===== src/rtl/systolic_feeder_pkg.sv =====
// Purpose: shared types and constants for the systolic operand feeder.
// Latency: n/a (declarations only).
// Backpressure: n/a.
package systolic_feeder_pkg;

  // Default operand width, matches the systolic_array a_in/b_in lanes.
  localparam int FEED_DATA_W = 16;

  // Feeder sequencing states.
  typedef enum logic [2:0] {
    ST_IDLE   = 3'd0,
    ST_CLEAR  = 3'd1,
    ST_STREAM = 3'd2,
    ST_DRAIN  = 3'd3,
    ST_DONE   = 3'd4
  } feed_state_t;

  // Constant helper for sizing localparams.
  function automatic int max_int(input int a, input int b);
    return (a > b) ? a : b;
  endfunction

endpackage


===== src/rtl/systolic_feeder_matrix_buf.sv =====
// Purpose: NxN operand register file, one write port, N skewed read lanes.
// Latency: write commits at the clock edge; reads are combinational on (lane, step).
// Backpressure: none; the caller gates wr_en, out-of-range addresses are dropped.
module systolic_feeder_matrix_buf
  import systolic_feeder_pkg::*;
#(
  parameter int N         = 2,
  parameter int DATA_W    = FEED_DATA_W,
  parameter int IDX_W     = 1,
  parameter int STEP_W    = 2,
  parameter bit TRANSPOSE = 1'b0
) (
  input  logic                clk,
  input  logic                reset,
  input  logic                wr_en,
  input  logic [IDX_W-1:0]    wr_row,
  input  logic [IDX_W-1:0]    wr_col,
  input  logic [DATA_W-1:0]   wr_data,
  input  logic [STEP_W-1:0]   step,
  output logic [N*DATA_W-1:0] rd_data
);

  logic [DATA_W-1:0] mem [N][N];

  // Storage: cleared by reset, otherwise last in-range write wins.
  always_ff @(posedge clk) begin
    if (reset) begin
      for (int r = 0; r < N; r++) begin
        for (int c = 0; c < N; c++) begin
          mem[r][c] <= '0;
        end
      end
    end else if (wr_en && (int'(wr_row) < N) && (int'(wr_col) < N)) begin
      mem[wr_row][wr_col] <= wr_data;
    end
  end

  // Skewed read: lane l shows element k where step == l + k. A (TRANSPOSE=0)
  // walks along row l, B (TRANSPOSE=1) walks down column l. Outside the
  // diagonal window the lane reads zero.
  always_comb begin
    rd_data = '0;
    for (int l = 0; l < N; l++) begin
      for (int k = 0; k < N; k++) begin
        if (int'(step) == l + k) begin
          rd_data[l*DATA_W +: DATA_W] = TRANSPOSE ? mem[k][l] : mem[l][k];
        end
      end
    end
  end

endmodule


===== src/rtl/systolic_feeder.sv =====
// Purpose: buffers A/B and drives clear, skewed operand streams and drain to systolic_array.
// Latency: start to done = 2N + DRAIN_CYC + 1 cycles; all outputs registered.
// Backpressure: wr_ready = ~busy drops writes mid-sequence; start is ignored unless IDLE.
module systolic_feeder
  import systolic_feeder_pkg::*;
#(
  parameter  int N         = 2,
  parameter  int DATA_W    = FEED_DATA_W,
  parameter  int DRAIN_CYC = N + 1,
  localparam int IDX_W     = max_int(1, $clog2(N))
) (
  input  logic                clk,
  input  logic                reset,
  input  logic                wr_en,
  input  logic                wr_sel,
  input  logic [IDX_W-1:0]    wr_row,
  input  logic [IDX_W-1:0]    wr_col,
  input  logic [DATA_W-1:0]   wr_data,
  output logic                wr_ready,
  input  logic                start,
  output logic                busy,
  output logic                done,
  output logic                array_clr,
  output logic [N*DATA_W-1:0] a_out,
  output logic [N*DATA_W-1:0] b_out
);

  // One counter serves both the stream steps and the drain cycles.
  localparam int MAX_CNT = max_int(2*N - 2, DRAIN_CYC - 1);
  localparam int STEP_W  = max_int(1, $clog2(MAX_CNT + 1));
  localparam logic [STEP_W-1:0] STREAM_LAST = STEP_W'(2*N - 2);
  localparam logic [STEP_W-1:0] DRAIN_LAST  = STEP_W'(DRAIN_CYC - 1);

  feed_state_t        state, state_nxt;
  logic [STEP_W-1:0]  step, step_nxt, step_inc;
  logic               wr_acc;
  logic [N*DATA_W-1:0] a_rd, b_rd;

  // Busy is low during the done cycle too, so the buffers may be written then.
  assign wr_ready = ~busy;
  assign wr_acc   = wr_en & wr_ready;

  // The buffers are addressed with the next step so the operand lands in
  // the output register on the same edge the step advances.
  systolic_feeder_matrix_buf #(
    .N(N), .DATA_W(DATA_W), .IDX_W(IDX_W), .STEP_W(STEP_W), .TRANSPOSE(1'b0)
  ) u_buf_a (
    .clk(clk), .reset(reset), .wr_en(wr_acc & ~wr_sel),
    .wr_row(wr_row), .wr_col(wr_col), .wr_data(wr_data),
    .step(step_nxt), .rd_data(a_rd)
  );

  systolic_feeder_matrix_buf #(
    .N(N), .DATA_W(DATA_W), .IDX_W(IDX_W), .STEP_W(STEP_W), .TRANSPOSE(1'b1)
  ) u_buf_b (
    .clk(clk), .reset(reset), .wr_en(wr_acc & wr_sel),
    .wr_row(wr_row), .wr_col(wr_col), .wr_data(wr_data),
    .step(step_nxt), .rd_data(b_rd)
  );

  // State and step counter registers.
  always_ff @(posedge clk) begin
    if (reset) begin
      state <= ST_IDLE;
      step  <= '0;
    end else begin
      state <= state_nxt;
      step  <= step_nxt;
    end
  end

  // Sequencing: the counter saturates rather than wrapping and restarts at
  // zero on entry to CLEAR and again on entry to DRAIN.
  always_comb begin
    state_nxt = state;
    step_nxt  = step;
    step_inc  = (step == '1) ? step : step + STEP_W'(1);
    unique case (state)
      ST_IDLE: begin
        if (start) begin
          state_nxt = ST_CLEAR;
          step_nxt  = '0;
        end
      end
      ST_CLEAR: begin
        state_nxt = ST_STREAM;
        step_nxt  = '0;
      end
      ST_STREAM: begin
        if (step == STREAM_LAST) begin
          state_nxt = ST_DRAIN;
          step_nxt  = '0;
        end else begin
          step_nxt  = step_inc;
        end
      end
      ST_DRAIN: begin
        if (step == DRAIN_LAST) begin
          state_nxt = ST_DONE;
          step_nxt  = '0;
        end else begin
          step_nxt  = step_inc;
        end
      end
      ST_DONE: begin
        state_nxt = ST_IDLE;
      end
      default: begin
        state_nxt = ST_IDLE;
        step_nxt  = '0;
      end
    endcase
  end

  // Output registers decoded from the next state; operands only in STREAM.
  always_ff @(posedge clk) begin
    if (reset) begin
      busy      <= 1'b0;
      done      <= 1'b0;
      array_clr <= 1'b0;
      a_out     <= '0;
      b_out     <= '0;
    end else begin
      busy      <= (state_nxt == ST_CLEAR) || (state_nxt == ST_STREAM) ||
                   (state_nxt == ST_DRAIN);
      done      <= (state_nxt == ST_DONE);
      array_clr <= (state_nxt == ST_CLEAR);
      a_out     <= (state_nxt == ST_STREAM) ? a_rd : '0;
      b_out     <= (state_nxt == ST_STREAM) ? b_rd : '0;
    end
  end

endmodule


===== config.mk =====
export PLATFORM = asap7
export DESIGN_NAME = systolic_feeder
export DESIGN_NICKNAME = d
export VERILOG_FILES = /design/src/rtl/systolic_feeder_pkg.sv /design/src/rtl/systolic_feeder_matrix_buf.sv /design/src/rtl/systolic_feeder.sv
export SDC_FILE = /design/constraint.sdc
export NUM_CORES = 1
export LEC_CHECK = 0
export ABC_AREA = 1
export BUFFER_PORTS_ARGS = -buffer_cell BUFx2_ASAP7_75t_R
export CORE_ASPECT_RATIO = 1.2
export CORE_MARGIN = 1
export CORE_UTILIZATION = 60
export CORNER = TC
export DETAILED_ROUTE_END_ITERATION = 12
export PLACE_DENSITY = 0.86
export SETUP_SLACK_MARGIN = 30.0
export SLEW_MARGIN = 20
export SYNTH_ARGS = -nofsm -noshare
export SYNTH_HDL_FRONTEND = slang
export SYNTH_SLANG_ARGS = --single-unit

===== constraint.sdc =====
# times in ps, capacitances in fF
create_clock -name clk -period 300 [get_ports clk]
set_input_delay 60 -clock clk [delete_from_list [all_inputs] [get_ports clk]]
set_output_delay 60 -clock clk [all_outputs]
set_load 5 [all_outputs]

===== asap7_excerpts/config.mk =====
# Some lines of asap7/config.mk
# The design's config.mk overrides what is set with ?=.
export DONT_USE_CELLS          = *x1p*_ASAP7* *xp*_ASAP7*
export DONT_USE_CELLS          += SDF* ICG*
export MIN_ROUTING_LAYER       ?= M2
export MIN_CLK_ROUTING_LAYER   ?= M4
export MAX_ROUTING_LAYER       ?= M7

===== asap7_excerpts/tech.lef =====
# Some lines of asap7/lef/asap7_tech_1x_201209.lef
LAYER M1
  TYPE ROUTING ;
  DIRECTION VERTICAL ;
  PITCH 0.036 ;
  WIDTH 0.018 ;
END M1
LAYER M2
  TYPE ROUTING ;
  DIRECTION HORIZONTAL ;
  WIDTH 0.018 ;
  PITCH 0.045 0.036 ;
END M2
LAYER M3
  TYPE ROUTING ;
  DIRECTION VERTICAL ;
  PITCH 0.036 ;
  WIDTH 0.018 ;
END M3
LAYER M4
  TYPE ROUTING ;
  DIRECTION HORIZONTAL ;
  PITCH 0.048 ;
  WIDTH 0.024 ;
END M4
LAYER M5
  TYPE ROUTING ;
  DIRECTION VERTICAL ;
  PITCH 0.048 ;
  WIDTH 0.024 ;
END M5
LAYER M6
  TYPE ROUTING ;
  DIRECTION HORIZONTAL ;
  PITCH 0.064 ;
  WIDTH 0.032 ;
END M6
LAYER M7
  TYPE ROUTING ;
  DIRECTION VERTICAL ;
  PITCH 0.064 ;
  WIDTH 0.032 ;
  TYPE ROUTING ;
  DIRECTION VERTICAL ;
END M7
# Some lines of asap7/lef/asap7sc7p5t_28_R_1x_220121a.lef
SITE asap7sc7p5t
  CLASS CORE ;
  SIZE 0.054 BY 0.270 ;
END asap7sc7p5t

===== asap7_excerpts/setRC.tcl =====
# Some lines of asap7/setRC.tcl
# Resistance in kohm and capacitance in fF, per um of wire. Final timing uses extracted values instead.
set_layer_rc -layer M2 -resistance 4.62311E-02 -capacitance 1.84542E-01
set_layer_rc -layer M3 -resistance 3.63251E-02 -capacitance 1.53955E-01
set_layer_rc -layer M4 -resistance 2.03083E-02 -capacitance 1.89434E-01
set_layer_rc -layer M5 -resistance 1.93005E-02 -capacitance 1.71593E-01
set_layer_rc -layer M6 -resistance 1.18619E-02 -capacitance 1.76146E-01
set_layer_rc -layer M7 -resistance 1.25311E-02 -capacitance 1.47030E-01
set_wire_rc -signal -resistance 3.23151E-02 -capacitance 1.73323E-01
set_wire_rc -clock -resistance 5.13971E-02 -capacitance 1.44549E-01

===== asap7_excerpts/cells.lib =====
/* Parts of the Liberty data used for synthesis and timing (excerpt, values as in the source).
   Cells: for some kinds of gate, the type with the most total area after synthesis (run 1). Some
   cells of the worst setup path after synthesis (run 1) are included. Delay tables are given for
   some arcs of that path. Units and nominal conditions, the same in each file, are given once.
   Other cells, attributes and tables are omitted. */
/* asap7/lib/NLDM/asap7sc7p5t_AO_RVT_TT_nldm_211120.lib.gz */
library (asap7sc7p5t_AO_RVT_TT_nldm_211120) {
  delay_model : table_lookup;
  capacitive_load_unit (1,ff);
  leakage_power_unit : "1pW";
  time_unit : "1ps";
  voltage_unit : "1V";
  nom_temperature : 25;
  nom_voltage : 0.7;
  operating_conditions (PVT_0P7V_25C) {
    process : 1;
    temperature : 25;
    voltage : 0.7;
  }
  lu_table_template (delay_template_7x7_x1) {
    variable_1 : input_net_transition;
    variable_2 : total_output_net_capacitance;
  }
  cell (AO31x2_ASAP7_75t_R) {
    area : 0.23328;
    pin (Y) {
      direction : output;
      function : "(A1 * A2 * A3) + (B)";
      max_capacitance : 92.16;
      timing () {
        related_pin : "A1";
        timing_sense : positive_unate;
        timing_type : combinational;
        cell_fall (delay_template_7x7_x1) {
          index_1 ("5, 10, 20, 40, 80, 160, 320");
          index_2 ("1.44, 2.88, 5.76, 11.52, 23.04, 46.08, 92.16");
          values ( \
            "18.2272, 21.2563, 26.4675, 36.0968, 54.9154, 92.3644, 167.194", \
            "19.5061, 22.535, 27.7563, 37.3966, 56.2161, 93.6712, 168.501", \
            "21.9419, 24.963, 30.1623, 39.8018, 58.6131, 96.0644, 170.894", \
            "25.7591, 28.8925, 34.2236, 43.9711, 62.8049, 100.269, 175.105", \
            "31.0986, 34.431, 39.9272, 49.7719, 68.78, 106.242, 181.075", \
            "38.4774, 42.1077, 47.89, 57.9418, 76.9599, 114.579, 189.49", \
            "48.5547, 52.6884, 59.0299, 69.5166, 88.6872, 126.274, 201.503" \
          );
        }
      }
    }
    pin (A1) {
      direction : input;
      capacitance : 1.10756;
    }
    pin (A2) {
      direction : input;
      capacitance : 1.03094;
    }
    pin (A3) {
      direction : input;
      capacitance : 1.02065;
    }
    pin (B) {
      direction : input;
      capacitance : 0.911775;
    }
  }
}
/* asap7/lib/NLDM/asap7sc7p5t_INVBUF_RVT_TT_nldm_220122.lib.gz */
library (asap7sc7p5t_INVBUF_RVT_TT_nldm_211120) {
  cell (INVx1_ASAP7_75t_R) {
    area : 0.04374;
    leakage_power () {
      value : 51.1588;
    }
    pin (Y) {
      direction : output;
      function : "!A";
      max_capacitance : 46.08;
    }
    pin (A) {
      direction : input;
      capacitance : 0.619928;
    }
  }
}
/* asap7/lib/NLDM/asap7sc7p5t_SEQ_RVT_TT_nldm_220123.lib */
library (asap7sc7p5t_SEQ_RVT_TT_nldm_220123) {
  lu_table_template (delay_template_7x7) {
    variable_1 : input_net_transition;
    variable_2 : total_output_net_capacitance;
  }
  cell (DFFHQNx1_ASAP7_75t_R) {
    area : 0.2916;
    leakage_power () {
      value : 229.737;
    }
    pin (QN) {
      direction : output;
      function : "IQN";
      max_capacitance : 46.08;
      timing () {
        related_pin : "CLK";
        timing_sense : non_unate;
        timing_type : rising_edge;
        cell_fall (delay_template_7x7) {
          index_1 ("5, 10, 20, 40, 80, 160, 320");
          index_2 ("0.72, 1.44, 2.88, 5.76, 11.52, 23.04, 46.08");
          values ( \
            "45.3965, 50.6291, 58.9449, 71.3712, 92.0028, 130.155, 205.035", \
            "47.1353, 52.3665, 60.6831, 73.1098, 93.7363, 131.906, 206.78", \
            "50.4067, 55.6394, 63.9543, 76.3841, 97.0178, 135.181, 210.049", \
            "56.0443, 61.2689, 69.5821, 82.014, 102.663, 140.816, 215.688", \
            "63.7522, 69.0054, 77.3232, 89.7627, 110.403, 148.556, 223.446", \
            "74.2208, 79.4393, 87.7537, 100.194, 120.85, 159.017, 233.905", \
            "88.24, 93.4425, 101.744, 114.199, 134.848, 173.039, 247.907" \
          );
        }
      }
    }
    pin (CLK) {
      direction : input;
      capacitance : 0.474736;
    }
    pin (D) {
      direction : input;
      capacitance : 0.558822;
    }
    ff (IQN,IQNN) {
      clocked_on : "CLK";
      next_state : "!D";
    }
  }
}
/* asap7/lib/NLDM/asap7sc7p5t_SIMPLE_RVT_TT_nldm_211120.lib.gz */
library (asap7sc7p5t_SIMPLE_RVT_TT_nldm_211120) {
  lu_table_template (delay_template_7x7_x1) {
    variable_1 : input_net_transition;
    variable_2 : total_output_net_capacitance;
  }
  cell (NAND3x1_ASAP7_75t_R) {
    area : 0.16038;
    leakage_power () {
      value : 116.986;
    }
    pin (Y) {
      direction : output;
      function : "(!A) + (!B) + (!C)";
      max_capacitance : 46.08;
    }
    pin (A) {
      direction : input;
      capacitance : 1.29358;
    }
    pin (B) {
      direction : input;
      capacitance : 1.26033;
    }
    pin (C) {
      direction : input;
      capacitance : 1.208;
    }
  }
  cell (NOR2x1_ASAP7_75t_R) {
    area : 0.08748;
    pin (Y) {
      direction : output;
      function : "(!A * !B)";
      max_capacitance : 46.08;
      timing () {
        related_pin : "B";
        timing_sense : negative_unate;
        timing_type : combinational;
        cell_fall (delay_template_7x7_x1) {
          index_1 ("5, 10, 20, 40, 80, 160, 320");
          index_2 ("0.72, 1.44, 2.88, 5.76, 11.52, 23.04, 46.08");
          values ( \
            "7.43746, 9.9339, 14.7059, 24.0768, 42.7838, 80.1094, 154.764", \
            "9.06089, 11.5417, 16.4448, 25.7787, 44.5342, 81.8424, 156.466", \
            "11.6821, 14.8341, 19.867, 29.299, 48.0189, 85.2409, 159.968", \
            "15.2783, 19.5744, 26.2043, 36.3938, 55.0684, 92.5107, 166.811", \
            "20.1884, 25.9605, 35.1044, 48.7026, 69.7167, 107.044, 181.205", \
            "26.9752, 34.8514, 47.2917, 66.0905, 94.0984, 135.964, 210.14", \
            "36.3657, 47.0843, 63.6853, 89.4632, 127.108, 184.665, 268.804" \
          );
        }
      }
    }
    pin (A) {
      direction : input;
      capacitance : 1.00136;
    }
    pin (B) {
      direction : input;
      capacitance : 1.01718;
    }
  }
}

==> Word level (Yosys, flattened, before mapping) <==
Memory sizes are Yosys's and may differ from the RTL's.
Cells that the tools add are included.
{ "word_totals": {"mem_bits_ro": 0, "ramBits": 128, "reg_bits": 72, "inputBits": 23, "latch_bits": 0, "mem_count": 2, "out_inout_bits": 68} }
{ "classes": {"n_shift": 0, "n_bitwise": 7, "n_div": 0, "add_sub_neg": 1, "muxes": 32, "magnitude_cmp": 2, "mul": 0, "reduce_logical": 9, "eq_ne": 12} }
{ "memory_table": {"columns": ["name", "words", "word_bits", "rd", "rd_ports_with_merged_regs", "wr", "line", "source"], "rows": [
  ["u_buf_a.mem", 2, 32, 2, 0, 2, "systolic_feeder_matrix_buf.sv:23", "logic [DATA_W-1:0] mem [N][N];"],
  ["u_buf_b.mem", 2, 32, 2, 0, 2, "systolic_feeder_matrix_buf.sv:23", null]
]} }
{ "op_table": {"columns": ["cell", "count"], "rows": [
  ["two-way mux 32 bit", 6],
  ["two-way mux 16 bit", 9],
  ["OR reduction 32 bit", 2],
  ["demux 16 bit (select 1 bit)", 1],
  ["== test 3 x 2 -> 1 bit, second input constant", 4],
  ["one-hot mux 3 bit (4 select lines)", 1],
  ["two-way mux 3 bit", 3],
  ["== test 2 bit, second input constant", 4],
  ["two-way mux 1 bit", 8],
  ["== test 3 x 1 -> 1 bit, second input constant", 2],
  ["== test 3 bit, second input constant", 2],
  ["two-way mux 2 bit", 3],
  ["one-hot mux 2 bit (3 select lines)", 1],
  ["OR reduction 2 bit", 2],
  ["AND 1 bit", 3],
  ["logical NOT 3 bit", 1],
  ["NOT 1 bit", 3],
  ["adder 2 x 1 -> 2 bit, second input constant", 1],
  [">= comparator 2 bit, second input constant", 1],
  ["logical NOT 2 bit", 1],
  ["logical OR 1 bit", 2],
  ["< comparator 2 x 1 -> 1 bit, second input constant", 1],
  ["NOT 1 -> 2 bit", 1],
  ["logical AND 1 bit", 1]
]} }

==> Logic depth before layout (Yosys ltp) <==
Gate-level depths: netlist (run 1).
{ "depth": {"ltp_word": 8, "depth_mapped": 9, "depth_no_buf": 6} }

==> Hierarchy <==
Synthesis (run 1) repeated with hierarchy kept, for this count alone.
{ "unflattened": {"hier_cells": 906, "area_unflattened_um2": 136.746} }
{ "by_module_without_submodules": {"columns": ["mod", "instances", "cells_per_inst", "seq_area_each_um2", "area_per_inst_um2"], "rows": [
  ["systolic_feeder_matrix_buf", 2, 292, 18.662, 42.413],
  ["systolic_feeder", 1, 322, 20.704, 51.919]
]} }

==> Worst setup path after synthesis (run 1) <==
No wires, ideal clock.
{ "synth_path": {"kind": "register to register", "start": "register busy", "end": "memory u_buf_a.mem[0][21] (netlist bit)", "setup_ps": 20.8, "path_slack_ps": 27.9, "required_time_ps": 279.2, "stages_incl_launch_ff": 6, "arrival_time_ps": 251.2, "period_less_slack_ps": 272.1, "cell_sequence": "DFFHQNx1 NAND2x1 NOR2x1 AO31x2 BUFx2 OAI22x1"} }
{ "synth_lines": {"columns": ["element", "line", "source"], "rows": [
  ["start: declaration", "systolic_feeder.sv:21", "output logic busy,"],
  ["start signal: assignment", "systolic_feeder.sv:124", "busy <= (state_nxt == ST_CLEAR) || (state_nxt == ST_STREAM) ||"],
  ["end: declaration", "systolic_feeder_matrix_buf.sv:23", null]
]} }

==> Worst setup path in the final report (run 1) <==
{ "layout_path": {"start": "register state[1]", "end": "register b_out[21]"} }
{ "layout_via": {"elab_chain_len": 6, "word_cells_on_any_way": 18, "classes_between": "eq/ne (7); mux (7); bitwise (1); reduce/logical (3)"} }
{ "layout_lines": {"columns": ["element", "line", "source"], "rows": [
  ["start: declaration", "systolic_feeder.sv:34", "feed_state_t state, state_nxt;"],
  ["start signal: assignment", "systolic_feeder.sv:67", "state <= state_nxt;"],
  ["== test 3 x 2 -> 1 bit", "systolic_feeder.sv:78", "unique case (state)"],
  ["OR reduction 2 bit (no source line)", null, null],
  ["one-hot mux 2 bit (3 select lines)", "systolic_feeder.sv:78", null],
  ["== test 2 bit", "systolic_feeder_matrix_buf.sv:45", "if (int'(step) == l + k) begin"],
  ["two-way mux 16 bit (2 in a row)", "systolic_feeder_matrix_buf.sv:45", null],
  ["end signal: assignment", "systolic_feeder.sv:129", "b_out <= (state_nxt == ST_STREAM) ? b_rd : '0;"],
  ["end: declaration", "systolic_feeder.sv:25", "output logic [N*DATA_W-1:0] b_out"]
]} }
Parallel ways exist; a longest one is shown, timed or not.
A chain may end at the register's enable or synchronous reset.

==> Cells and area after synthesis (run 1), for the excerpt's cell types <==
{ "synth_cell_usage": {"columns": ["lib_cell", "count", "total_area_um2"], "rows": [
  ["DFFHQNx1", 199, 58.028],
  ["NAND3x1", 162, 25.982],
  ["INVx1", 217, 9.492],
  ["NOR2x1", 11, 0.962],
  ["AO31x2", 2, 0.467],
  ["other types (24)", 314, 36.989],
  ["all cells", 905, 131.920]
]} }

==> Slew, load and delay along the worst setup path after synthesis (run 1) <==
No wires, ideal clock.
{ "synth_launch": {"kind": "register to register", "launch_clk_at_ps": 0.0} }
{ "synth_path_arcs": {"columns": ["lib_cell", "pins", "edges", "input_slew_ps", "output_load_fF", "arc_delay_ps", "t_out_ps"], "rows": [
  ["DFFHQNx1", "CLK to QN", "rise to fall", 0.0, 7.70, 76.6, 76.6],
  ["NAND2x1", "A to Y", "fall to rise", 65.2, 3.68, 43.3, 119.9],
  ["NOR2x1", "B to Y", "rise to fall", 50.4, 4.73, 35.6, 155.5],
  ["AO31x2", "A1 to Y", "fall to fall", 41.8, 6.96, 36.5, 192.0],
  ["BUFx2", "A to Y", "fall to fall", 27.5, 10.70, 42.9, 234.9],
  ["OAI22x1", "A1 to Y", "fall to rise", 39.9, 0.56, 16.3, 251.2]
]} }
{ "synth_path_end": {"arrival_time_ps": 251.2, "required_time_ps": 279.2, "path_slack_ps": 27.9} }

==> results of run 1 <==
layout by cell type (no fill, tap or decap), types with 4 or more instances in the layout:
master                  n
INVx1_ASAP7_75t_R     216
DFFHQNx1_ASAP7_75t_R  194
NAND3x1_ASAP7_75t_R   139
BUFx2_ASAP7_75t_R      89
AOI21x1_ASAP7_75t_R    71
OAI22x1_ASAP7_75t_R    48
OAI21x1_ASAP7_75t_R    36
AO22x1_ASAP7_75t_R     32
BUFx3_ASAP7_75t_R      28
NAND3x2_ASAP7_75t_R    25
AND3x1_ASAP7_75t_R     20
BUFx10_ASAP7_75t_R     19
AO21x1_ASAP7_75t_R     16
BUFx6f_ASAP7_75t_R     13
NOR2x1_ASAP7_75t_R     10
NAND2x1_ASAP7_75t_R     8
INVx3_ASAP7_75t_R       5
DFFHQNx2_ASAP7_75t_R    5
NAND2x2_ASAP7_75t_R     4
layout make-up:
cell class | count | area share [%]
multi-input combinational | 424 | 40.2
clock inverter | 12 | 1.39
clock buffer | 20 | 2.67
tap | 118 | 2.27
inverter | 221 | 6.45
timing repair buffer | 138 | 8.64
sequential | 199 | 38.4
logic make-up after synthesis:
logic type | count (synthesis) | share of synthesized area [%]
buffers and inverters | 282 | 12.3
AND/OR/NAND/NOR | 218 | 24.2
AO/OA/AOI/OAI | 205 | 19.4
flip-flops | 199 | 44.0
XOR/XNOR | 1 | 0.122
how the worst min path moves through the flow:
stage,startpoint,to,depth (start not counted)
floorplan,u_buf_a.mem[0][0]$_SDFFCE_PN0P_,u_buf_a.mem[0][0]$_SDFFCE_PN0P_,1
finish,wr_data[9],u_buf_a.mem[1][9]$_DFFE_PP_,2
global placement,u_buf_a.mem[0][13]$_SDFFCE_PN0P_,u_buf_a.mem[0][13]$_SDFFCE_PN0P_,1
global route,wr_data[11],u_buf_a.mem[1][11]$_DFFE_PP_,2
detailed placement,u_buf_a.mem[0][0]$_SDFFCE_PN0P_,u_buf_a.mem[0][0]$_SDFFCE_PN0P_,1
CTS,reset,state[2]$_SDFF_PP0_,3
synthesized netlist by cell type:
cell type             instances  area [um^2]
BUFx4f_ASAP7_75t_R           12         1.40
BUFx3_ASAP7_75t_R            15         1.31
AND4x1_ASAP7_75t_R            1        0.102
NAND3x2_ASAP7_75t_R           2        0.583
INVx3_ASAP7_75t_R             2        0.146
AND3x1_ASAP7_75t_R           20         1.75
AO31x2_ASAP7_75t_R            2        0.467
OR2x2_ASAP7_75t_R             1       0.0875
OAI21x1_ASAP7_75t_R          36         4.20
XOR2x2_ASAP7_75t_R            1        0.160
BUFx6f_ASAP7_75t_R           15         2.19
AOI21x1_ASAP7_75t_R          71         8.28
NAND2x1_ASAP7_75t_R          10        0.875
INVx1_ASAP7_75t_R           217         9.49
NOR2x2_ASAP7_75t_R            1        0.146
BUFx2_ASAP7_75t_R            18         1.31
OAI22x1_ASAP7_75t_R          48         7.00
AND2x4_ASAP7_75t_R            1        0.146
AND2x2_ASAP7_75t_R            3        0.262
NOR3x1_ASAP7_75t_R            3        0.481
DFFHQNx1_ASAP7_75t_R        199         58.0
NAND2x2_ASAP7_75t_R           2        0.292
INVx2_ASAP7_75t_R             2        0.117
BUFx12f_ASAP7_75t_R           1        0.262
NAND3x1_ASAP7_75t_R         162         26.0
NOR3x2_ASAP7_75t_R            1        0.292
AO22x1_ASAP7_75t_R           32         4.20
NOR2x1_ASAP7_75t_R           11        0.962
AO21x1_ASAP7_75t_R           16         1.40
critical path, stage by stage (launching register included):
cell and delay, ps:
DFFHQNx2_ASAP7_75t_R 78, AND2x2_ASAP7_75t_R 34, NAND3x1_ASAP7_75t_R 21, NAND2x2_ASAP7_75t_R 19, BUFx24_ASAP7_75t_R 34, NAND3x1_ASAP7_75t_R 38
AOI21x1_ASAP7_75t_R 16
report_power, final:
group	internal, mW	leakage [nW]	switching (mW)	total, mW
clock network	0.304	7.59	0.312	0.616
logic	0.0467	80.9	0.129	0.176
registers	0.803	43.9	0.00897	0.812
routing by layer:
metal	up-vias	global-route usage, %	share of wire (%)
M1	3091	-	-
M2	4345	22.0	33
M3	471	22.7	54
M4	74	2.16	10
M5	0	2.79	2.7
M6	0	0	0
M7	-	0	0
flip-flops by register name, summed over array words and instances, names as in the netlist:
signal       count
array_clr        1
step             2
state            3
a_out           32
busy             1
u_buf_b.mem     64
b_out           32
u_buf_a.mem     64
stage by stage:
step,setup slack (ps),instance area [um^2],instances
after floorplan,36.4,132,905
after global placement,29.8,139,1081
after detailed placement,24.0,139,1081
after CTS,28.9,146,1117
after global routing,9.47,151,1132
final,13.4,151,1132
what timing repair did:
action                     4_1_cts  5_1_grt
setup endpoints to repair       56       95
setup buffers                    4       13
hold endpoints to repair         0        1
gates cloned                     0        1
pin swaps                        0        6
resized for setup                3       40
hold buffers                     0        1
==> metrics list, run 1 <==
- Die width: 15.5 um
- The cell area that synthesis handed to floorplanning was 132 um^2.
- After floorplanning, the core was divided into 59 placement rows.
- Synthesis inferred 199 register bits.
- Total of warnings raised by yosys: 1
- STA classifies the critical path endpoint as a register.
- Share of cells above drive strength 1: 21.7%
* Clock net sink count: 199
- In this run, distinct cell masters in the synthesized netlist total 29.
- Measured in cells, the most critical reg-to-reg path has a length of 6.
- Port Buffers: 90
* Final layout net count: 1024
- The clock tree synthesis step divided the H-tree into 4 levels.
- Detailed placement ended at an HPWL of 1630 um.
- Setup repair after global routing could not meet its margin everywhere.
* Clock Root Buffer: BUFx4_ASAP7_75t_R
- The first global-routing pass estimated 3770 um of wire.
- Fill cells in the final layout number 871.
* Die Y-Extent: 18.2 um
- On the final layout, the worst clock skew is 7.54 ps.
- Effective utilization at floorplan: 61.3%
- Number of top-level pins: 91
- Total clock buffers created by CTS: 17
- Vias in the first global route: 7423
- The congestion estimate from routability-driven global placement came to 0.539.
* Max-slew violation count: 0
- Counting every net in the synthesized netlist gives 928.
- Average detailed-routed wire length per instance: 2.22 um
- Area of combinational cells with multiple inputs: 60.9 um^2
* Ratio of final minimum period to clock period: 95.5%
- Tightest slew margin relative to the limit: 42.6%
- Final count of negative-setup-slack endpoints: 0
- TritonCTS built the clock tree.
- Of all nets on the critical path, the largest fanout is 44.
- Worst min path class: primary input to register
* Endpoint of the most critical setup path: b_out[21]$_SDFF_PP0_
* Required time at the endpoint of the critical path: 376 ps
- The number of hold-slack violations in the final timing report was 0.
- Remaining routing DRC violations: 0
- Worst Tran Pin Value: 184 ps
- Synthesized netlist cell count: 905
- Remaining antenna violation count after routing: 0
- After detailed routing, the M3 layer carries 1370 um of wire.
- In the routed layout, each cell is associated on average with a via count of 7.05.
- Synthesis-to-finish area growth: 14.8%
* Leakage power: 132 nW
* Routed length on M2: 829 um
* Largest voltage drop on the vdd net: 4400 uV
* Die area: 283 um^2
* Clock latency reported for the late side of the worst-skew pair: 87 ps
* Share of the core filled with cells in the final layout: 70.4%
- The worst setup path is launched from a register.
- Sequential cells were found to cover 44.0% of the synthesized design area.
- After the first detailed-routing iteration, the DRC count stood at 150.
- The endpoint identified for the worst register-to-register timing path is b_out[21]$_SDFF_PP0_.
* Flop2flop setup slack: 13 ps
- For this run, the top clock speed supported by timing is 3490 MHz.
* Total negative slack for setup checks: 0 ps
* TritonRoute pass-1 iters: 4
* Global route overflow: 0
- Clock-pin slew was measured on the worst setup and hold paths at 19 ps.
- Routed via count: 7981
- Tracing the worst setup path back leads to its startpoint at state[1]$_SDFF_PP0_.
* Count of antenna diodes in the layout: 0
* Buffer depth of the longest clock path: 2
* Signal arrival time at the worst endpoint: 362 ps
- Across the whole layout, storage elements account for 58.1 um^2.
* Tmin final: 287 ps
* Pin count of the biggest net entering global routing: 45
- Cell area power density: 10600 nW/um^2
- Startpoint-to-endpoint class of the critical path: register to register
- The startpoint identified for the worst register-to-register timing path is state[1]$_SDFF_PP0_.
- Final Power: 1.60 mW
- Final routed wirelength across all metal layers: 2520 um
- Global-route total usage across every layer: 10.3%
- M4 routed WL: 252 um
- Post-Syn Area per Cell: 0.146 um^2
- On the final layout, the worst hold slack is 7.69 ps.
- The run finished with clean final reports.
- The floorplan step defined a core boundary enclosing 215 um^2.
* Max Cap Violations: 0
Note: power is estimated with default switching activity, not from simulation.
==> run 2, diff against run 1 <==
Settings changed: PLACE_DENSITY 0.86 to 0.82.
==> metrics list, run 2 (synthesis gave the netlist of run 1 again) <==
- The run finished with clean final reports.
* Final count of negative-setup-slack endpoints: 0 (unchanged)
- Worst-case clock skew: 9.29 ps (+1.74 ps)
- Number of top-level pins: 91 (unchanged)
- The post-detailed-placement cell area was 140 um^2 (+0.29%).
- Cell area power density: 11200 nW/um^2 (+5.3%)
- The number of clock sinks was 199 (unchanged).
- The setup TNS after final layout came to 0 ps (unchanged).
- The leakage dissipation is 134 nW (+0.95%).
- Most frequent standard cell in the layout excluding fill and tap cells: INVx1_ASAP7_75t_R
- Global-route total usage across every layer: 10.4% (+0.17 points)
- The DRC violation count after routing was 0 (unchanged).
- Signal arrival time at the worst endpoint: 341 ps (-21 ps)
* Placed wire-length estimate: 1650 um (+1.2%)
- The worst setup path is launched from a register.
- The total iterations of the first detailed-routing run was 6 (+2).
* Buffer depth of the longest clock path: 2 (unchanged)
- The net total in the final layout is 1017 (-0.68%).
- Largest registers ranked by flip-flop count: u_buf_a.mem (64), u_buf_b.mem (64)
- Nature of the critical path endpoint: register
* Remaining antenna violation count after routing: 0 (unchanged)
- The global placement routability congestion came to 0.543 (+0.78%).
- Worst min path class: primary input to register
- Share of cells above drive strength 1: 20.1% (-1.6 points)
- Max Cap Violations: 0 (unchanged)
- The critical path is of the register to register type.
- Post-cts hold buffer count: 0 (unchanged)
* Post-place setup slack: 18.0 ps (-5.99 ps)
- Die Y-Extent: 18.2 um (unchanged)
- Max-slew violation count: 0 (unchanged)
* Std-Cell Rows: 59 (unchanged)
- The CTS H-tree depth came to 4 (unchanged).
- Die area: 283 um^2 (unchanged)
- Final worst hold slack: 5.53 ps (-2.16 ps)
- Largest voltage drop on the vdd net: 4330 uV (-1.6%)
- Fmax: 3660 MHz (+5.0%)
- The sum of routed wire length over all layers is 2460 um (-2.3%).
- Routed length on M2: 843 um (+1.7%)
- The antenna diode count was 0 (unchanged).
- The placeable core region was 215 um^2 (unchanged).
* Total clock buffers created by CTS: 17 (unchanged)
- Tightest slew margin relative to the limit: 61.4% (+19 points)
- Global route overflow: 0 (unchanged)
- The peak fanout along the critical path came to 12 (-73%).
- Tmin final: 273 ps (-13.6 ps)
* Vias in the first global route: 7481 (+0.78%)
- The count of vias placed by the detailed router was 7880 (-1.3%).
* Avg Vias per Cell: 7.00 (-0.65%)
- The final clock period utilization by the worst path was 91.0% (-4.5 points).
* Average detailed-routed wire length per instance: 2.19 um (-1.7%)
- Number of hold-slack violations in the final timing report: 0 (unchanged)
* Clock slew seen by the registers of the worst setup and hold paths: 19 ps (about the same)
* Required time at the endpoint of the critical path: 368 ps (-7 ps)
- Critical R2R Launch: step[0]$_SDFF_PP0_
* Post-route worst setup slack: 27.0 ps (+13.6 ps)
* Effective utilization at floorplan: 61.3% (unchanged)
- TritonCTS built the clock tree.
- Unrepaired setup endpoints after global routing: yes
- Wire length of the first global-routing pass: 3800 um (+0.93%)
* Pin count of the biggest net entering global routing: 46 (+2.2%)
- The startpoint identified for the worst hold timing path is reset.
- Clock latency reported for the late side of the worst-skew pair: 88 ps (about the same)
- The number of DRC violations after detailed-routing iteration 0 is 127 (-15%).
* Port Buffers: 90 (unchanged)
- The critical path starts at step[0]$_SDFF_PP0_.
* M4 routed WL: 226 um (-10%)
- The fill cell instance count of the final layout was 963 (+11%).
- The total length of routed M3 wires came to 1330 um (-2.7%).
- Final non-filler cell area: 151 um^2 (-0.52%)
- The measured slew at the worst slew-check pin was 123 ps (-60.3 ps).
- The die width was 15.5 um (unchanged).
- Synthesis-to-finish area growth: 14.2%
* Most frequent cells in the layout: 217 x INVx1_ASAP7_75t_R, 195 x DFFHQNx1_ASAP7_75t_R, 148 x NAND3x1_ASAP7_75t_R
* Clock Root Buffer: BUFx4_ASAP7_75t_R
## run 2: cell types whose count changed in the layout (fill, tap and decap cells not counted), moves of 2 or more
cell                      change
BUFx3_ASAP7_75t_R            -10
NAND3x1_ASAP7_75t_R           +9
NAND3x2_ASAP7_75t_R           -9
BUFx12f_ASAP7_75t_R           +3
BUFx24_ASAP7_75t_R            +3
BUFx10_ASAP7_75t_R            +2
BUFx2_ASAP7_75t_R             +2
CKINVDCx5p33_ASAP7_75t_R      -2
INVx3_ASAP7_75t_R             -2
## run 2: final timing paths
kind	endpoint	slack, ps	depth (start not counted)
min	state[2]$_SDFF_PP0_	6	3
max reg2reg	b_out[19]$_SDFF_PP0_	27	7
max	b_out[19]$_SDFF_PP0_	27	7
min reg2reg	u_buf_a.mem[0][19]$_SDFFCE_PN0P_	51	1
## run 2: critical path: stages (launching register included)
cell,delay [ps]
DFFHQNx2_ASAP7_75t_R,72
BUFx6f_ASAP7_75t_R,27
NAND2x2_ASAP7_75t_R,14
XOR2x2_ASAP7_75t_R,30
AOI21x1_ASAP7_75t_R,21
NAND2x2_ASAP7_75t_R,25
BUFx10_ASAP7_75t_R,34
AOI21x1_ASAP7_75t_R,20
## run 2: final cells by class
cell class / instances / area [um^2] / area share [%]
clock buffers: 27 / 5.63 / 3.74
inverters: 221 / 9.75 / 6.48
multi-input cells: 424 / 59.7 / 39.6
well taps: 118 / 3.44 / 2.28
repair buffers: 131 / 13.3 / 8.83
clock inverters: 5 / 0.714 / 0.474
flip-flops and latches: 199 / 58.1 / 38.6
## run 2: routing by layer
layer / share of wire [%] / GRT usage [%] / vias to the layer above
M1: - / - / 3084
M2: 34 / 22.3 / 4326
M3: 54 / 23.0 / 399
M4: 9.2 / 2.36 / 71
M5: 2.4 / 2.65 / 0
M6: 0 / 0 / 0
M7: 0 / 0 / -
## run 2: report_power, final
part / switching, mW / internal, mW
combinational: 0.128 / 0.0510
sequential: 0.00875 / 0.804
clock: 0.289 / 0.400
## run 2: timing repair
| action | 4_1_cts | 5_1_grt |
|---|---|---|
| setup buffers | 5 | 4 |
| pin swaps | 0 | 4 |
| gates cloned | 0 | 3 |
| resized for setup | 7 | 35 |
| setup endpoints to repair | 44 | 62 |
## run 2: per-stage QoR
stage | power, mW | std cells | util (%)
finish | 1.68 | 1125 | 70.0
global route | 1.71 | 1125 | 70.0
CTS | 1.66 | 1118 | 68.2
detailed placement | 1.00 | 1081 | 65.0
global placement | 0.998 | 1081 | 65.0
floorplan | 0.972 | 905 | -
